===== src/rtl/keypad_pkg.sv =====
// Shared definitions for the matrix keypad scanner: FSM encoding, row priority
// helper and the calculator key map that the top level applies to key indices.
package keypad_pkg;

  typedef enum logic [1:0] {
    S_SCAN,
    S_DEBOUNCE,
    S_HELD,
    S_RELEASE
  } state_t;

  // Index -> calculator code for the 4x4 board (digits, operators, clear, equals)
  localparam logic [3:0] KEY_MAP [16] = '{
    4'd1,  4'd2, 4'd3,  4'd12,
    4'd4,  4'd5, 4'd6,  4'd13,
    4'd7,  4'd8, 4'd9,  4'd14,
    4'd11, 4'd0, 4'd10, 4'd15
  };

  function automatic logic [3:0] key_map(input logic [3:0] idx);
    return KEY_MAP[idx];
  endfunction

  // Lowest set bit wins when several rows in one column are active
  function automatic logic [2:0] lowest_set(input logic [7:0] v);
    lowest_set = '0;
    for (int unsigned i = 8; i > 0; i--) begin
      if (v[i-1]) lowest_set = 3'(i - 1);
    end
  endfunction

endpackage


===== src/rtl/keypad_sync.sv =====
// Two-flop synchroniser for the asynchronous keypad row lines.
module keypad_sync #(
  parameter int W = 4
) (
  input  logic         CLK,
  input  logic         RESET,
  input  logic [W-1:0] d,
  output logic [W-1:0] q
);

  logic [W-1:0] meta;

  always_ff @(posedge CLK or posedge RESET) begin
    if (RESET) begin
      meta <= '0;
      q    <= '0;
    end else begin
      meta <= d;
      q    <= meta;
    end
  end

endmodule


===== src/rtl/keypad_scanner.sv =====
// Column-scanning keypad controller with press/release debounce; reports the
// confirmed key index (row*COLS + col) with single-cycle press/release pulses.
module keypad_scanner
  import keypad_pkg::*;
#(
  parameter  int ROWS     = 4,
  parameter  int COLS     = 4,
  parameter  int SETTLE   = 4,
  parameter  int DEBOUNCE = 8,
  localparam int CODE_W   = $clog2(ROWS * COLS)
) (
  input  logic              CLK,
  input  logic              RESET,
  input  logic [ROWS-1:0]   keyboardfil,
  output logic [COLS-1:0]   keyboardcol,
  output logic [CODE_W-1:0] KeyCode,
  output logic              KeyRead,
  output logic              KeyHeld,
  output logic              KeyRelease
);

  localparam int ROW_W   = $clog2(ROWS);
  localparam int COL_W   = $clog2(COLS);
  localparam int CNT_MAX = (SETTLE > DEBOUNCE) ? SETTLE : DEBOUNCE;
  localparam int CNT_W   = $clog2(CNT_MAX);

  state_t            state_q, state_d;
  logic [COL_W-1:0]  col_q, col_d, col_next;
  logic [ROW_W-1:0]  row_q, row_d;
  logic [CNT_W-1:0]  cnt_q, cnt_d;
  logic [CODE_W-1:0] code_d;
  logic              read_d, held_d, rel_d;
  logic [ROWS-1:0]   rs;
  logic [7:0]        rs8;
  logic [2:0]        low;

  keypad_sync #(.W(ROWS)) u_sync (
    .CLK   (CLK),
    .RESET (RESET),
    .d     (keyboardfil),
    .q     (rs)
  );

  assign rs8         = 8'(rs);
  assign low         = lowest_set(rs8);
  assign col_next    = (col_q == COL_W'(COLS - 1)) ? '0 : col_q + COL_W'(1);
  assign keyboardcol = COLS'(1) << col_q;

  always_comb begin
    state_d = state_q;
    col_d   = col_q;
    row_d   = row_q;
    cnt_d   = cnt_q;
    code_d  = KeyCode;
    read_d  = 1'b0;
    held_d  = KeyHeld;
    rel_d   = 1'b0;
    case (state_q)
      S_SCAN: begin
        if (cnt_q == CNT_W'(SETTLE - 1)) begin
          cnt_d = '0;
          if (rs == '0) begin
            col_d = col_next;
          end else begin
            row_d   = ROW_W'(low);
            cnt_d   = CNT_W'(1);
            state_d = S_DEBOUNCE;
          end
        end else begin
          cnt_d = cnt_q + CNT_W'(1);
        end
      end
      S_DEBOUNCE: begin
        if ((rs != '0) && (low == 3'(row_q))) begin
          if (cnt_q == CNT_W'(DEBOUNCE - 1)) begin
            code_d  = CODE_W'(row_q) * CODE_W'(COLS) + CODE_W'(col_q);
            read_d  = 1'b1;
            held_d  = 1'b1;
            state_d = S_HELD;
          end else begin
            cnt_d = cnt_q + CNT_W'(1);
          end
        end else begin
          state_d = S_SCAN;
          col_d   = col_next;
          cnt_d   = '0;
        end
      end
      S_HELD: begin
        // Only the captured row matters; other keys in this column are ignored
        if (!rs[row_q]) begin
          state_d = S_RELEASE;
          cnt_d   = CNT_W'(1);
        end
      end
      S_RELEASE: begin
        if (rs[row_q]) begin
          state_d = S_HELD;
        end else if (cnt_q == CNT_W'(DEBOUNCE - 1)) begin
          held_d  = 1'b0;
          rel_d   = 1'b1;
          state_d = S_SCAN;
          col_d   = col_next;
          cnt_d   = '0;
        end else begin
          cnt_d = cnt_q + CNT_W'(1);
        end
      end
      default: state_d = S_SCAN;
    endcase
  end

  always_ff @(posedge CLK or posedge RESET) begin
    if (RESET) begin
      state_q    <= S_SCAN;
      col_q      <= '0;
      row_q      <= '0;
      cnt_q      <= '0;
      KeyCode    <= '0;
      KeyRead    <= 1'b0;
      KeyHeld    <= 1'b0;
      KeyRelease <= 1'b0;
    end else begin
      state_q    <= state_d;
      col_q      <= col_d;
      row_q      <= row_d;
      cnt_q      <= cnt_d;
      KeyCode    <= code_d;
      KeyRead    <= read_d;
      KeyHeld    <= held_d;
      KeyRelease <= rel_d;
    end
  end

endmodule


===== config.mk =====
export PLATFORM = asap7
export DESIGN_NAME = keypad_scanner
export DESIGN_NICKNAME = d
export VERILOG_FILES = /design/src/rtl/keypad_pkg.sv /design/src/rtl/keypad_sync.sv /design/src/rtl/keypad_scanner.sv
export SDC_FILE = /design/constraint.sdc
export NUM_CORES = 1
export LEC_CHECK = 0
export BUFFER_PORTS_ARGS = -buffer_cell BUFx4_ASAP7_75t_R
export CAP_MARGIN = 20
export CORE_UTILIZATION = 55
export CORNER = TC
export DETAILED_ROUTE_END_ITERATION = 16
export GPL_TIMING_DRIVEN = 1
export PLACE_DENSITY = 0.78
export REMOVE_ABC_BUFFERS = 1
export SLEW_MARGIN = 25
export SYNTH_ARGS = -nofsm -noshare
export SYNTH_HDL_FRONTEND = slang
export SYNTH_SLANG_ARGS = --single-unit

===== constraint.sdc =====
# times in ps, capacitances in fF
create_clock -name CLK -period 662 [get_ports CLK]
set_input_delay 66.2 -clock CLK [delete_from_list [all_inputs] [get_ports CLK]]
set_output_delay 66.2 -clock CLK [all_outputs]
set_load 5 [all_outputs]

After elaboration in Yosys (flattened, before gate mapping)
Cells that the tools add are included.
{"block": "totals", "wordCells": 86, "output_inout_bits": 11, "in_bits": 6, "regBits": 24}
{"block": "classes", "add_sub_neg": 3, "bitwise": 1, "order_cmp": 1, "eq_ne": 19, "reduce_logical": 12, "muxes": 39, "shift": 1}
{"op": "two-way mux 2 bit", "n": 14}
{"op": "two-way mux 3 bit", "n": 9}
{"op": "inequality test 2 bit (second input constant)", "n": 9}
{"op": "case mux 3 bit (4 select lines)", "n": 1}
{"op": "two-way mux 1 bit", "n": 11}
{"op": "AND reduction 5 bit", "n": 2}
{"op": "inequality test 3 bit (second input constant)", "n": 3}
{"op": "AND reduction 3 bit", "n": 3}
{"op": "case mux 2 bit (4 select lines)", "n": 1}
{"op": "equality test 2 bit (second input constant)", "n": 3}
{"op": "case mux 2 bit (3 select lines)", "n": 1}
{"op": "AND reduction 6 bit", "n": 1}
{"op": "adder 4 x 2 -> 4 bit", "n": 1}
{"op": "zero test 4 bit", "n": 1}
{"op": "nonzero test 4 bit", "n": 1}
{"op": "<< shifter 1 x 2 -> 4 bit (first input constant)", "n": 1}
{"op": "adder 3 x 1 -> 3 bit (second input constant)", "n": 1}
{"op": "equality test 3 x 2 -> 1 bit", "n": 1}
{"op": "equality test 3 x 2 -> 1 bit (second input constant)", "n": 1}
{"op": "equality test 3 bit (second input constant)", "n": 1}
{"op": "less-than comparator 2 x 3 -> 1 bit (second input constant)", "n": 1}
{"op": "nonzero test 3 bit", "n": 1}
{"op": "adder 2 x 1 -> 2 bit (second input constant)", "n": 1}
{"op": "binary-select mux 1 bit (select 2 bit)", "n": 1}
{"op": "6 further kinds", "n": 6}

Depth between registers and ports, before layout
Gate-level depths: netlist of run 1.
{"block": "logic_depth", "ltp_word": 8, "depth_mapped": 7, "ltp_nobuf": 6}

Hierarchy
From an unflattened synthesis of run 1, not the netlist that was laid out.
{"block": "hier_totals", "hier_cells": 123, "area_unflattened_um2": 17.948}
{"module": "keypad_scanner", "area_each_um2": 14.216, "seq_area_each_um2": 6.065, "n_inst": 1, "cells_each": 105}
{"module": "keypad_sync", "area_each_um2": 3.732, "seq_area_each_um2": 3.033, "n_inst": 1, "cells_each": 18}

Worst setup path before layout of run 1
OpenSTA, ideal clock, no wires.
{"block": "synth_timing", "path_kind": "reg2reg", "startpoint": "register u_sync.q[1]", "endpoint": "register col_q[1]", "arrival_time_ps": 238.3, "required_ps": 634.4, "path_stages_with_launch": 7, "setup_ps": 27.6, "period_less_slack_ps": 265.9, "path_buffers": 0, "path_slack_ps": 396.1, "path_cell_list": "DFFASRHQNx1 > AND2x2 > AO22x1 > NAND3x1 > AND2x2 > AND3x2 > XNOR2x1"}
{"block": "synth_via", "elab_chain_cells": 6, "word_cells_on_any_way": 12, "cone_classes": "eq/ne (4); mux (4); reduce/logical (4)"}
{"element": "from (decl)", "line": "keypad_sync.sv:8", "source": "output logic [W-1:0] q"}
{"element": "from (signal assigned)", "line": "keypad_sync.sv:19", "source": "q <= meta;"}
{"element": "two-way mux 3 bit (2 in series)", "line": "keypad_pkg.sv:28", "source": "if (v[i-1]) lowest_set = 3'(i - 1);"}
{"element": "equality test 3 x 2 -> 1 bit", "line": "keypad_scanner.sv:74", "source": "if ((rs != '0) && (low == 3'(row_q))) begin"}
{"element": "logical AND 1 bit", "line": "keypad_scanner.sv:74"}
{"element": "inequality test 2 bit (no line)"}
{"element": "AND reduction 6 bit (no line) (*)"}
{"element": "to (signal assigned)", "line": "keypad_scanner.sv:125", "source": "col_q <= col_d;"}
{"element": "to (decl)", "line": "keypad_scanner.sv:28", "source": "logic [COL_W-1:0] col_q, col_d, col_next;"}
Mark *: on every way between the ends. The rest lies on a longest branch, timed or not. The select of a mux whose other input is x is not followed.
A chain may end at the register's enable or synchronous reset.

Final worst setup path of run 1
{"block": "layout_timing", "startpoint": "register cnt_q[2]", "endpoint": "register col_q[1]"}
{"block": "layout_via", "elab_chain_cells": 3, "word_cells_on_any_way": 5, "cone_classes": "eq/ne (4); reduce/logical (1)"}
{"element": "from (decl)", "line": "keypad_scanner.sv:30", "source": "logic [CNT_W-1:0] cnt_q, cnt_d;"}
{"element": "from (signal assigned)", "line": "keypad_scanner.sv:127", "source": "cnt_q <= cnt_d;"}
{"element": "equality test 3 x 2 -> 1 bit / equality test 3 bit (equally long branches)", "line": "keypad_scanner.sv:60, keypad_scanner.sv:99"}
{"element": "inequality test 2 bit (no line)"}
{"element": "AND reduction 6 bit (no line) (*)"}
Mark *: on every way between the ends. The rest lies on a longest branch, timed or not.

==> results.txt, run 1 <==
The logs give 0.5692 for the initial core utilization and 0 for the number of inserted diodes. The logs give 24 for the clock sink total and 229 µm for the placed wire-length estimate after detailed placement. Data arrives at the worst endpoint at 323 ps. The signal on the critical path passes through OR3x1, NOR2x1, AO21x1, AND3x2, XNOR2x1. The fraction of registers with async set/reset came out at 1.000. For this run, the top clock speed supported by timing is 3419 MHz. The tool flagged a number of max-cap violations equal to 0. By count the netlist is led by DFFASRHQNx1_ASAP7_75t_R (24), INVx1_ASAP7_75t_R (24), AO21x1_ASAP7_75t_R (9). Of all cell types, the one taking the most synthesized area is DFFASRHQNx1_ASAP7_75t_R.

The mean instance size in the synthesized netlist is 0.1455 µm². The run gives 60.76 µm² as the total die area. The total area inside the core boundary comes to 32.46 µm². Yosys attributes the largest share of cell area to DFFASRHQNx1_ASAP7_75t_R (49%), INVx1_ASAP7_75t_R (5.7%), OA21x2_ASAP7_75t_R (4.4%).

The run gives 2 as the worst-case clock buffer depth. The tree is rooted in a BUFx2_ASAP7_75t_R. The routed design could run at a clock period as short as 292.5 ps.

The tools report the number of H-tree branching levels as 1. The share of the clock period used by the worst path came out at 0.4418. Number of resized instances in the post-cts repair step: 0. The run gives 3 as the total clock buffers created by CTS. The post-CTS setup repair buffer count came out at 0.

The setup path with the least slack is of type flip-flop to flip-flop. Counting the fill cells in the layout gives 166. The number of distinct library cells after synthesis was 32; the number of max-slew violations in the final report was 0. Most used flip-flop cell after synthesis: DFFASRHQNx1_ASAP7_75t_R.

The analysis attributes to cell leakage a power of 0.01509 µW. On the worst path, the slowest cell contributes a delay of 88 ps. The worst-case IR drop observed on VDD is 4.218 mV.

The area share of the largest cell type after synthesis is 0.4925. Setup violations remaining at the end of the flow were counted as 0. The pre-antenna-repair detailed-routing pass consisted of 3 iterations. The logs give 0 for the total congestion overflow and 0 for the count of nets left with antenna violations after detail routing. The register clock-pin slew on the reported worst setup and hold paths works out to 41 ps. For the number of nets in the layout, the log shows 174. The placed instances occupy a cell area of 22.00 µm². The type of origin of the critical path is a flip-flop. The first global-routing pass estimated 481 µm of wire. The share of cells above drive strength 1 is 0.2695. The run finished with clean final reports.

The final-report hold violation count was 0. Measured along the x axis, the die boundary spans 7.795 µm. The logs give 0.06166 for the overall global routing resource usage and 0 ps for the total negative setup slack. Biggest fanout along the worst timing path: 12. On the critical path, the stage with the largest delay is an instance of DFFASRHQNx1_ASAP7_75t_R. Pin placement for this block handled 17 I/O pins. The path class of the tightest hold or removal check is primary input to flip-flop. The number of warnings reported in the yosys synthesis log is 1, and the growth of design area from synthesis to finish is 20.68%. In the synthesized netlist, the number of instances is 127. The pin count of the biggest net entering global routing is 25, and the total wirelength of the detailed-routed design is 287 µm.

The type of element capturing the critical path was a flip-flop. Synthesis inferred 24 register bits. Worst slew margin relative to its limit: 0.3989. The first routing iteration left 35 violations. Setup repair after global routing left no endpoint under its margin.

Routability-driven placement congestion ratio: 0.4802. The core utilization of the finished layout is 0.6869, and the cell area power density is 7046 nW/µm². For the final design area excluding fillers, the log shows 22.29 µm².

Summing every instance area after synthesis gives 18.47 µm². The die is 7.795 µm tall. The total power of the final layout is 157.1 µW, and the post-synthesis sequential area ratio is 0.4925. The port buffer count was 16; the actual transition at the worst max-transition pin was 192.3 ps. In the routed design, unresolved DRC markers number 0.

The floorplan has 21 rows. The data required time of the worst path came out at 692 ps. At the later pin of the worst-skew pair, clock insertion delay measures 50 ps. On the final layout, the worst clock skew is 4.758 ps. The per-cell via count in the routed design is 5.799. The number of buffers inserted for hold repair after clock tree synthesis was 0.

TritonCTS built the clock tree. The run gives 1212 as the total via count after detailed routing. After detailed routing, the average wire length per cell comes to 1.373 µm. The number of global-route vias before repair is 1121.
-- kinds of logic (layout without fill, tap and decap cells) --
kind of cell    after synthesis  count (layout)  share of synthesized area
compound gates               37              37                     0.2336
buf+inv                      28              45                    0.07814
simple gates                 36              36                     0.1839
other cells                   1              24                   0.002368
flops                        24              24                     0.4925
xor+xnor                      1               1                   0.009471
-- state kept, by name, indices dropped and copies added (netlist names) --
register / count
KeyCode: 4
u_sync.meta: 4
u_sync.q: 4
cnt_q: 3
col_q: 2
row_q: 2
state_q: 2
KeyHeld: 1
KeyRead: 1
KeyRelease: 1
-- power breakdown --
group / leakage (µW) / internal, µW / switching (µW) / total, µW
Sequential: 0.00400 / 46.4 / 13.9 / 60.3
Combinational: 0.0108 / 37.0 / 41.1 / 78.2
Clock: 0.000281 / 5.37 / 13.2 / 18.6
-- area by class of cell --
type                    instances  area [µm²]  share of cell area
well taps                      42       1.225             0.05494
repair buffers                 16       1.633             0.07325
flip-flops and latches         24       9.098              0.4081
inverters                      25       1.108             0.04971
tie cells                      24       1.050             0.04709
clock buffers                   3      0.2187            0.009810
clock inverters                 1     0.07290            0.003270
multi-input cells              74       7.888              0.3538
-- metrics by stage --
stage | hold slack, ps | worst slack [ps] | cells
final | 16.01 | 369.5 | 209
after global routing | 13.13 | 363.6 | 209
after CTS | 15.89 | 372.0 | 209
after detailed placement | 47.25 | 373.0 | 205
after global placement | 47.15 | 377.2 | 205
after floorplan | 46.63 | 382.2 | 147
-- path summary, 6_finish.rpt --
check                      depth (start not counted)  slack [ps]                        to                startpoint
min in group asynchronous                          2          66  u_sync.meta[3]$_DFF_PP0_                     RESET
min reg2reg                                        1          45     u_sync.q[1]$_DFF_PP0_  u_sync.meta[1]$_DFF_PP0_
min                                                1          16  u_sync.meta[0]$_DFF_PP0_            keyboardfil[0]
max                                                5         370      col_q[1]$_DFFE_PP0P_      cnt_q[2]$_DFFE_PP0P_
max in group asynchronous                          2         564      cnt_q[1]$_DFFE_PP0P_                     RESET
max reg2reg                                        5         370      col_q[1]$_DFFE_PP0P_      cnt_q[2]$_DFFE_PP0P_
-- metal layers --
| metal | GRT usage | up-vias | wire length (µm) |
|---|---|---|---|
| M7 | 0 | - | 0 |
| M1 | - | 474 | - |
| M6 | 0 | 0 | 0 |
| M5 | 0.01381 | 0 | 5 |
| M3 | 0.1317 | 53 | 152 |
| M2 | 0.1369 | 672 | 109 |
| M4 | 0.01821 | 13 | 19 |
-- worst max-delay path: cells and delay by family (launching register included) --
family          cells  cell delay, ps
flops               1              88
simple gates        3             126
xor+xnor            1              23
compound gates      1              33
-- cells in the final DEF, fill, tap and decap left out --
master                   instances
OR3x1_ASAP7_75t_R                1
XNOR2x1_ASAP7_75t_R              1
NOR2x2_ASAP7_75t_R               1
OA21x2_ASAP7_75t_R               8
OR4x1_ASAP7_75t_R                2
INVx1_ASAP7_75t_R               24
BUFx2_ASAP7_75t_R                3
NOR2x1_ASAP7_75t_R               8
NAND2x2_ASAP7_75t_R              1
AO22x1_ASAP7_75t_R               3
NAND2x1_ASAP7_75t_R              5
OAI21x1_ASAP7_75t_R              2
OR2x2_ASAP7_75t_R                2
BUFx4_ASAP7_75t_R               16
OA211x2_ASAP7_75t_R              1
AND4x1_ASAP7_75t_R               1
INVx2_ASAP7_75t_R                1
OAI22x1_ASAP7_75t_R              1
AO21x1_ASAP7_75t_R               9
OA22x2_ASAP7_75t_R               1
AOI21x1_ASAP7_75t_R              4
AO211x2_ASAP7_75t_R              1
DFFASRHQNx1_ASAP7_75t_R         24
AND3x2_ASAP7_75t_R               1
AO21x2_ASAP7_75t_R               1
AO221x1_ASAP7_75t_R              3
INVx3_ASAP7_75t_R                1
AND2x2_ASAP7_75t_R               7
AOI22x1_ASAP7_75t_R              3
TIEHIx1_ASAP7_75t_R             24
NAND3x1_ASAP7_75t_R              1
AND3x1_ASAP7_75t_R               6
Note: power is estimated with default switching activity, not from simulation.
==> inputs of run 2 (changes only) <==
ABC_AREA = 1   (was unset)
clock period = 270 ps   (was 662 ps; I/O delays follow)
==> run 2 against run 1 <==
The run now ends with negative setup slack unresolved. Clock power is 150% higher. Non-clock buffer count rose by 36. Largest power group unchanged. Global-route usage increased by 1.1 points. Core utilization rose by 5.4 points.
==> results.txt, run 2 <==
Wire segments on M4 add up to 33 µm in the final route. For this run, the detailed router's first-pass iteration total came to 2. The clock period minus final worst setup slack was 277.5 ps. The tools report the cell row count as 23. The min-delay analysis places its worst path in the category primary input to flip-flop. For the I/O pin count, the log shows 17. 0 antenna diodes ended up in the layout. Ranked by instance count, the synthesized netlist is headed by INVx1_ASAP7_75t_R (29), DFFASRHQNx1_ASAP7_75t_R (24), OAI21x1_ASAP7_75t_R (21). The netlist uses 25 different library cells. Leaving out fill and tap cells, the most frequent cells in the layout are INVx1_ASAP7_75t_R (27), BUFx3_ASAP7_75t_R (25), DFFASRHQNx1_ASAP7_75t_R (24), TIEHIx1_ASAP7_75t_R (24), OAI21x1_ASAP7_75t_R (21).

During placement, the flow inserted port buffers numbering 16. DRC violation total after the first TritonRoute iteration: 19. The most used flip-flop cell after synthesis is DFFASRHQNx1_ASAP7_75t_R.

CTS placed an instance of BUFx2_ASAP7_75t_R at the clock tree root. The largest registers in the layout are KeyCode (4), u_sync.meta (4), u_sync.q (4). The worst slew margin relative to its limit was 0.3736. The cell that appears most often on the critical path is INVx1_ASAP7_75t_R.

TritonCTS created 3 clock buffers. The number of H-tree branching levels is 1. Along the worst path, the maximum fanout reaches 4. The register clock-pin slew on the reported worst setup and hold paths works out to 44 ps. Synthesized instance count: 159. The congestion estimate from routability-driven global placement came to 0.5038. After legalization and detailed placement, the total HPWL measured 295.9 µm. Number of nets in the layout: 241.

The area share of the largest cell type after synthesis was 0.4171. The worst setup path is of the flip-flop to flip-flop kind. For the pin with the worst max-slew slack, the measured transition is 200.5 ps.

The total overflow left after global routing is 0. The first global-routing pass estimated 623 µm of wire. The share of the clock period used by the worst path was 1.028. The most area-hungry cell type in the Yosys netlist is DFFASRHQNx1_ASAP7_75t_R. From bottom edge to top edge, the die measures 8.297 µm. The post-synthesis register bit count works out to 24.

The fraction of registers with async set/reset is 1.000, and the final setup violation count is 1. The number of warnings reported in the yosys synthesis log was 1; the total die area was 68.84 µm². For the core region area, the log shows 38.90 µm².

The largest single stage delay on the critical path is 84 ps. The logs give 0 for the max capacitance violation total and 0.07309 for the overall global routing resource usage. STA classifies the critical path startpoint as a flip-flop. For the worst setup path, the data required time is 301 ps. In the routed design, unresolved DRC markers number 0.

The number of global-route vias before repair is 1441. Timing would allow up to 3604 MHz. The growth of design area from synthesis to finish came out at 32.08%. Final design area excluding fillers: 28.81 µm². Post-place instance area: 27.09 µm². From left edge to right edge, the die measures 8.297 µm.

STA classifies the critical path endpoint as a flip-flop. At the worst endpoint, the arrival time is 308 ps. Summing over every cut layer, the via total after detailed routing is 1519.

Setup repair after global routing could not meet its margin everywhere. Entering global routing, the biggest net connects 25 pins. Cell area power density: 20700 nW/µm².

The final reports fail on negative setup slack. For this design, the sink count on the clock tree is 24. The logs give 51 ps for the clock network latency to the later pin of the worst-skew pair and 596.5 µW for the total power of the final layout.

The initial core utilization came out at 0.5607. Slack of the critical path: -7.490 ps. Sorting the synthesized cells by area gives the leading types as DFFASRHQNx1_ASAP7_75t_R (42%), OAI21x1_ASAP7_75t_R (11%), NOR2x1_ASAP7_75t_R (7.2%). INVx1_ASAP7_75t_R is the most common cell in the netlist. The run gives 0 as the final-report hold violation count. The most common cell after layout, fill and taps aside is INVx1_ASAP7_75t_R. The signal on the critical path passes through NAND2x1, INVx1, NAND2x1, INVx1, AOI21x1, NOR2x1, INVx1, NOR2x1, NAND2x2, XOR2x1.

The largest individual stage delay along the critical path comes from the cell DFFASRHQNx1_ASAP7_75t_R. The detailed-routed wire length on M3 is 200 µm, and the worst slack at placement is -5.044 ps. The core utilization of the finished layout is 0.7406, and the total negative setup slack is -7.490 ps. After detailed routing, the number of vias per cell comes to 5.425. Clock skew on the completed layout was measured at 5.914 ps.

The routed design has 382 µm of wire. The post-synthesis instance area is 21.81 µm², and the post-synthesis sequential area ratio is 0.4171. A synthesized cell averages 0.1372 µm². Dividing the detail-routed wire length by the instance count gives 1.364 µm. TritonCTS built the clock tree.

The run finished, with violations left. The worst-case clock buffer depth came out at 2. The share of cells above drive strength 1 is 0.3718, and the worst IR drop on VDD is 5.298 mV. The number of max-slew violations in the final report is 0, and the count of nets left with antenna violations after detail routing is 0. For the static leakage, the log shows 0.02194 µW. After detailed routing, the wire length on M2 is 140 µm.
-- run 2: changes by cell type after synthesis, sizes merged, moves of 3 or more --
cell and delta:
OAI21 +19, NOR2 +12, INV +10, NAND2 +9, AOI21 +6, NOR3 +5
OA21 -4, AND3 -3, AO22 -3, AO221 -3, AOI22 -3
-- run 2: layer usage --
layer | global-route usage | part of all wire | vias to the layer above
M7 | 0 | 0 | -
M6 | 0 | 0 | 0
M5 | 0.01858 | 0.018 | 0
M4 | 0.02195 | 0.086 | 10
M3 | 0.1538 | 0.52 | 75
M2 | 0.1615 | 0.37 | 822
M1 | - | - | 612
-- run 2: cells by family after synthesis --
group	Yosys count	synth area share
buffers and inverters	39	0.1003
and+or+nand+nor	51	0.2547
DFF	24	0.4171
AOI/OAI and AO/OA	43	0.2179
xor gates and xnor gates	1	0.008021
other	1	0.002005
-- run 2: power by group --
part / internal (µW) / leakage [µW] / switching, µW
logic: 167 / 0.0177 / 231
clock network: 13.2 / 0.000281 / 33.2
registers: 127 / 0.00398 / 25.8
-- run 2: per-stage QoR --
step,std cells,hold WS (ps)
floorplan,178,16.62
global placement,260,39.50
detailed placement,260,39.54
CTS,276,8.670
global route,280,6.618
finish,280,8.718
-- run 2: worst paths after layout --
check	startpoint	endpoint	slack (ps)	depth (start not counted)
worst max-delay path	u_sync.q[2]$_DFF_PP0_	col_q[0]$_DFFE_PP0P_	-7	10
worst min-delay path	keyboardfil[1]	u_sync.meta[1]$_DFF_PP0_	9	3
worst max register to register	u_sync.q[2]$_DFF_PP0_	col_q[0]$_DFFE_PP0P_	-7	10
worst min register to register	u_sync.meta[0]$_DFF_PP0_	u_sync.q[0]$_DFF_PP0_	45	1
max in group asynchronous	RESET	cnt_q[2]$_DFFE_PP0P_	207	2
min in group asynchronous	RESET	u_sync.meta[0]$_DFF_PP0_	27	2
-- run 2: worst max-delay path, delay by kind of cell, from the launching register on --
family,cells,cell delay [ps]
compound gates,1,14
xor+xnor,1,22
buf+inv,3,40
flops,1,84
simple gates,5,95
-- run 2: cell type report --
class / instances / area, µm²
clock buffer: 3 / 0.2187
clock inverter: 1 / 0.07290
fill: 201 / 10.09
inverter: 35 / 1.706
multi-input combinational: 95 / 10.48
sequential: 24 / 9.098
tap: 46 / 1.341
tie: 24 / 1.050
timing repair buffer: 52 / 4.841
-- run 2: repair_timing --
item                                   CTS  global route
pin swaps                                3             3
setup buffers                            4             4
hold buffers                             8             0
setup endpoints to repair                6            12
gates resized for setup                  1             3
endpoints found under the hold margin    4             0
cloned                                   0             0
==> inputs of run 3 (changes only) <==
SYNTH_HIERARCHICAL = 1   (was unset)
SYNTH_MINIMUM_KEEP_SIZE = 0   (was unset)
==> run 3 against run 2 <==
Register-to-register slack better by 8 ps. Total power up 4.7%. Critical path depth is the same. First-iteration DRC count rose to 3.3 times the previous value. Wire length fell by 9.2%. Clock power about the same. Synthesized cell count down 1.3%. Non-clock buffer count is 6 lower. The run now ends clean.
==> results.txt, run 3 <==
The pin count of the biggest net entering global routing is 17. The most critical setup path has its endpoint at col_q[0]$_DFFE_PP0P_. The repair_antennas step left the layout with diodes totalling 0.

The tools report the number of global-route vias before repair as 1477. A synthesized cell averages 0.1387 µm². The largest registers in the layout are KeyCode (4), u_sync/meta (4), u_sync/q (4). During I/O placement, the number of pins put on the boundary was 17.

Summed over all nets, the half-perimeter wirelength after detailed placement is 278.4 µm. The number of max-slew violations in the final report came out at 0. For the final routed database, the setup TNS stands at 0 ps. For the worst IR drop on VDD, the log shows 8.996 mV. The number of clock buffers added by TritonCTS is 3.

After routing the design area is 28.12 µm². Post-route clock skew: 5.287 ps. The count of nets left with antenna violations after detail routing came out at 0. In this run the worst setup path begins at u_sync/q[2]$_DFF_PP0_.

The detailed router placed 1485 vias in this run. The per-cell via count in the routed design is 5.460, and the data required time of the worst path is 301 ps. For the final-report hold violation count, the log shows 0. Setup repair after global routing could not meet its margin everywhere.

Most common cell in the netlist: DFFASRHQNx1_ASAP7_75t_R. In this run the critical register-to-register path is launched from u_sync/q[2]$_DFF_PP0_. STA classifies the critical path startpoint as a flip-flop. The synthesized netlist contains 29 unique library cells. The area share of the largest cell type after synthesis is 0.4177. The average detailed-routed wire length per instance came out at 1.276 µm. Synthesis handed over a netlist of 157 instances. The fraction of registers with async set/reset is 1.000, and the number of placed instances, taps included is 256. For the final setup violation count, the log shows 0. The tree built by TritonCTS fans out to 24 sinks. After synthesis the netlist holds a flip-flop and latch count of 24. The critical path is of the flip-flop to flip-flop type. Leaving out fill and tap cells, the most frequent cells in the layout are DFFASRHQNx1_ASAP7_75t_R (24), TIEHIx1_ASAP7_75t_R (24), BUFx3_ASAP7_75t_R (18). Measured in cells, the most critical reg-to-reg path has a length of 10. Data on the critical path arrives at its endpoint at 300 ps. After the flow finishes, the layout carries non-filler instances totaling 272.

Compared with the post-synthesis result, the final layout area differs by 29.11%. The logs give 0.4801 for the routability-driven placement congestion ratio and 38.90 µm² for the core region area. The floorplan has 23 rows. The Yosys step of the flow raised 33 warnings. The run finished with clean final reports. Static timing analysis puts the maximum clock frequency at 3712 MHz. The completed layout was analyzed and its total power is 624.4 µW. The tools report the cell at the root of the clock tree as BUFx2_ASAP7_75t_R.

The cell area power density was 22200 nW/µm²; the post-synthesis sequential area ratio was 0.4177. Counting along the longest clock path gives a buffer depth of 2. In this run the static leakage power is 0.02053 µW. Registers take 9.098 µm².

The wire length of the first global-routing pass came out at 613 µm. The run gives 0.6 ps as the reg-to-reg setup timing slack. The port buffer count is 16, and the register clock-pin slew on the reported worst setup and hold paths is 44 ps.

Max-cap violations in this run came to 0. The share of cells above drive strength 1 came out at 0.3805. The run gives 347 µm as the total wirelength of the detailed-routed design. The die is 8.293 µm tall. The tools report the total die area as 68.77 µm². The synthesized design spends more area on one cell type than any other, namely DFFASRHQNx1_ASAP7_75t_R. TritonCTS built the clock tree.

For the number of H-tree branching levels, the log shows 1. The multi-input combinational cells in the finished layout cover a total of 10.15 µm². The kind of path behind the tightest hold check is primary input to flip-flop. The worst slew margin relative to its limit is 0.5651, and the share of the clock period used by the worst path is 0.9977. After filler insertion, the fill cell instance count of the layout stands at 214.

In this run the horizontal extent of the chip is 8.293 µm. The capturing point of the worst reg2reg path was col_q[0]$_DFFE_PP0P_. The clock period minus final worst setup slack is 269.4 ps.

The DRC violation total after the first TritonRoute iteration is 62. Clock latency on the worst-skew pair, taken at its later pin, is 51 ps. By count the netlist is led by DFFASRHQNx1_ASAP7_75t_R (24), INVx1_ASAP7_75t_R (17), OAI21x1_ASAP7_75t_R (15). After global routing the overflow that remains totals 0. The number of nets in the layout was 233; the actual transition at the worst max-transition pin was 139.2 ps. For the initial core utilization, the log shows 0.5600.

The worst setup path is captured at a flip-flop. The tools report the post-synthesis instance area as 21.78 µm². For the overall global routing resource usage, the log shows 0.06891. After detailed routing, the number of remaining DRC violations is 0. The total iterations of the first detailed-routing run was 2; the biggest fanout along the worst timing path was 4. Post-place instance area: 26.87 µm². Ranked by total cell area, the synthesized netlist is headed by DFFASRHQNx1_ASAP7_75t_R (42%), OAI21x1_ASAP7_75t_R (8.0%), AOI21x1_ASAP7_75t_R (5.9%). Among all flip-flop cells after synthesis, the most frequent one is DFFASRHQNx1_ASAP7_75t_R.
[run 3: how the worst min path moves through the flow]
stage                              start                       end  slack [ps]  cells after the start
after global routing      keyboardfil[0]  u_sync/meta[0]$_DFF_PP0_           7                      3
after detailed placement  keyboardfil[2]  u_sync/meta[2]$_DFF_PP0_          40                      1
final                     keyboardfil[1]  u_sync/meta[1]$_DFF_PP0_          10                      3
after CTS                 keyboardfil[2]  u_sync/meta[2]$_DFF_PP0_           9                      3
after floorplan                    RESET  u_sync/meta[0]$_DFF_PP0_          12                      1
after global placement             RESET  u_sync/meta[0]$_DFF_PP0_          39                      2
[run 3: power by group]
group | total (µW) | internal (µW) | leakage, µW | switching (µW)
registers | 162 | 130 | 0.00399 | 32.2
logic | 416 | 179 | 0.0163 | 237
clock network | 46.6 | 13.2 | 0.000281 | 33.4
[run 3: logic make-up after synthesis]
| family | count (synthesis) | share of synthesized area |
|---|---|---|
| other | 2 | 0.004016 |
| buffers and inverters | 38 | 0.1124 |
| and+or+nand+nor | 51 | 0.2503 |
| DFF | 24 | 0.4177 |
| AOI/OAI and AO/OA | 41 | 0.2075 |
| xor gates and xnor gates | 1 | 0.008032 |
[run 3: area by class of cell]
class,instances,area share
tap,46,0.04769
tie,24,0.03733
sequential,24,0.3235
clock inverter,1,0.002592
clock buffer,3,0.007776
multi-input combinational,93,0.3608
inverter,35,0.06998
timing repair buffer,46,0.1503
[run 3: layer usage]
metal | wire, µm | up-vias | GRT usage | part of all wire
M1 | - | 595 | - | -
M2 | 126 | 819 | 0.1494 | 0.36
M3 | 188 | 64 | 0.1486 | 0.54
M4 | 26 | 7 | 0.01951 | 0.075
M5 | 5 | 0 | 0.01730 | 0.014
M6 | 0 | 0 | 0 | 0
M7 | 0 | - | 0 | 0
[run 3: metrics by stage]
step / setup slack [ps] / hold slack (ps) / utilization
floorplan: -6.041 / 11.75 / -
global placement: 8.500 / 39.32 / 0.6908
detailed placement: 4.893 / 39.55 / 0.6908
CTS: 1.165 / 9.186 / 0.7170
global route: -9.272 / 7.473 / 0.7230
finish: 0.6148 / 9.538 / 0.7230
[run 3: what timing repair did]
item | 4_1_cts | 5_1_grt
hold buffers | 10 | 0
hold endpoints to repair | 12 | 0
setup buffers | 0 | 1
endpoints found under the setup margin | 0 | 7
resized for setup | 0 | 2
[run 3: worst max-delay path: stages, from the launching register on]
cell,delay (ps)
DFFASRHQNx1_ASAP7_75t_R,72
INVx3_ASAP7_75t_R,17
INVx2_ASAP7_75t_R,9
AOI21x1_ASAP7_75t_R,19
INVx2_ASAP7_75t_R,12
AOI21x1_ASAP7_75t_R,14
OAI21x1_ASAP7_75t_R,25
NOR2x2_ASAP7_75t_R,25
INVx4_ASAP7_75t_R,15
NAND2x2_ASAP7_75t_R,16
XOR2x1_ASAP7_75t_R,23
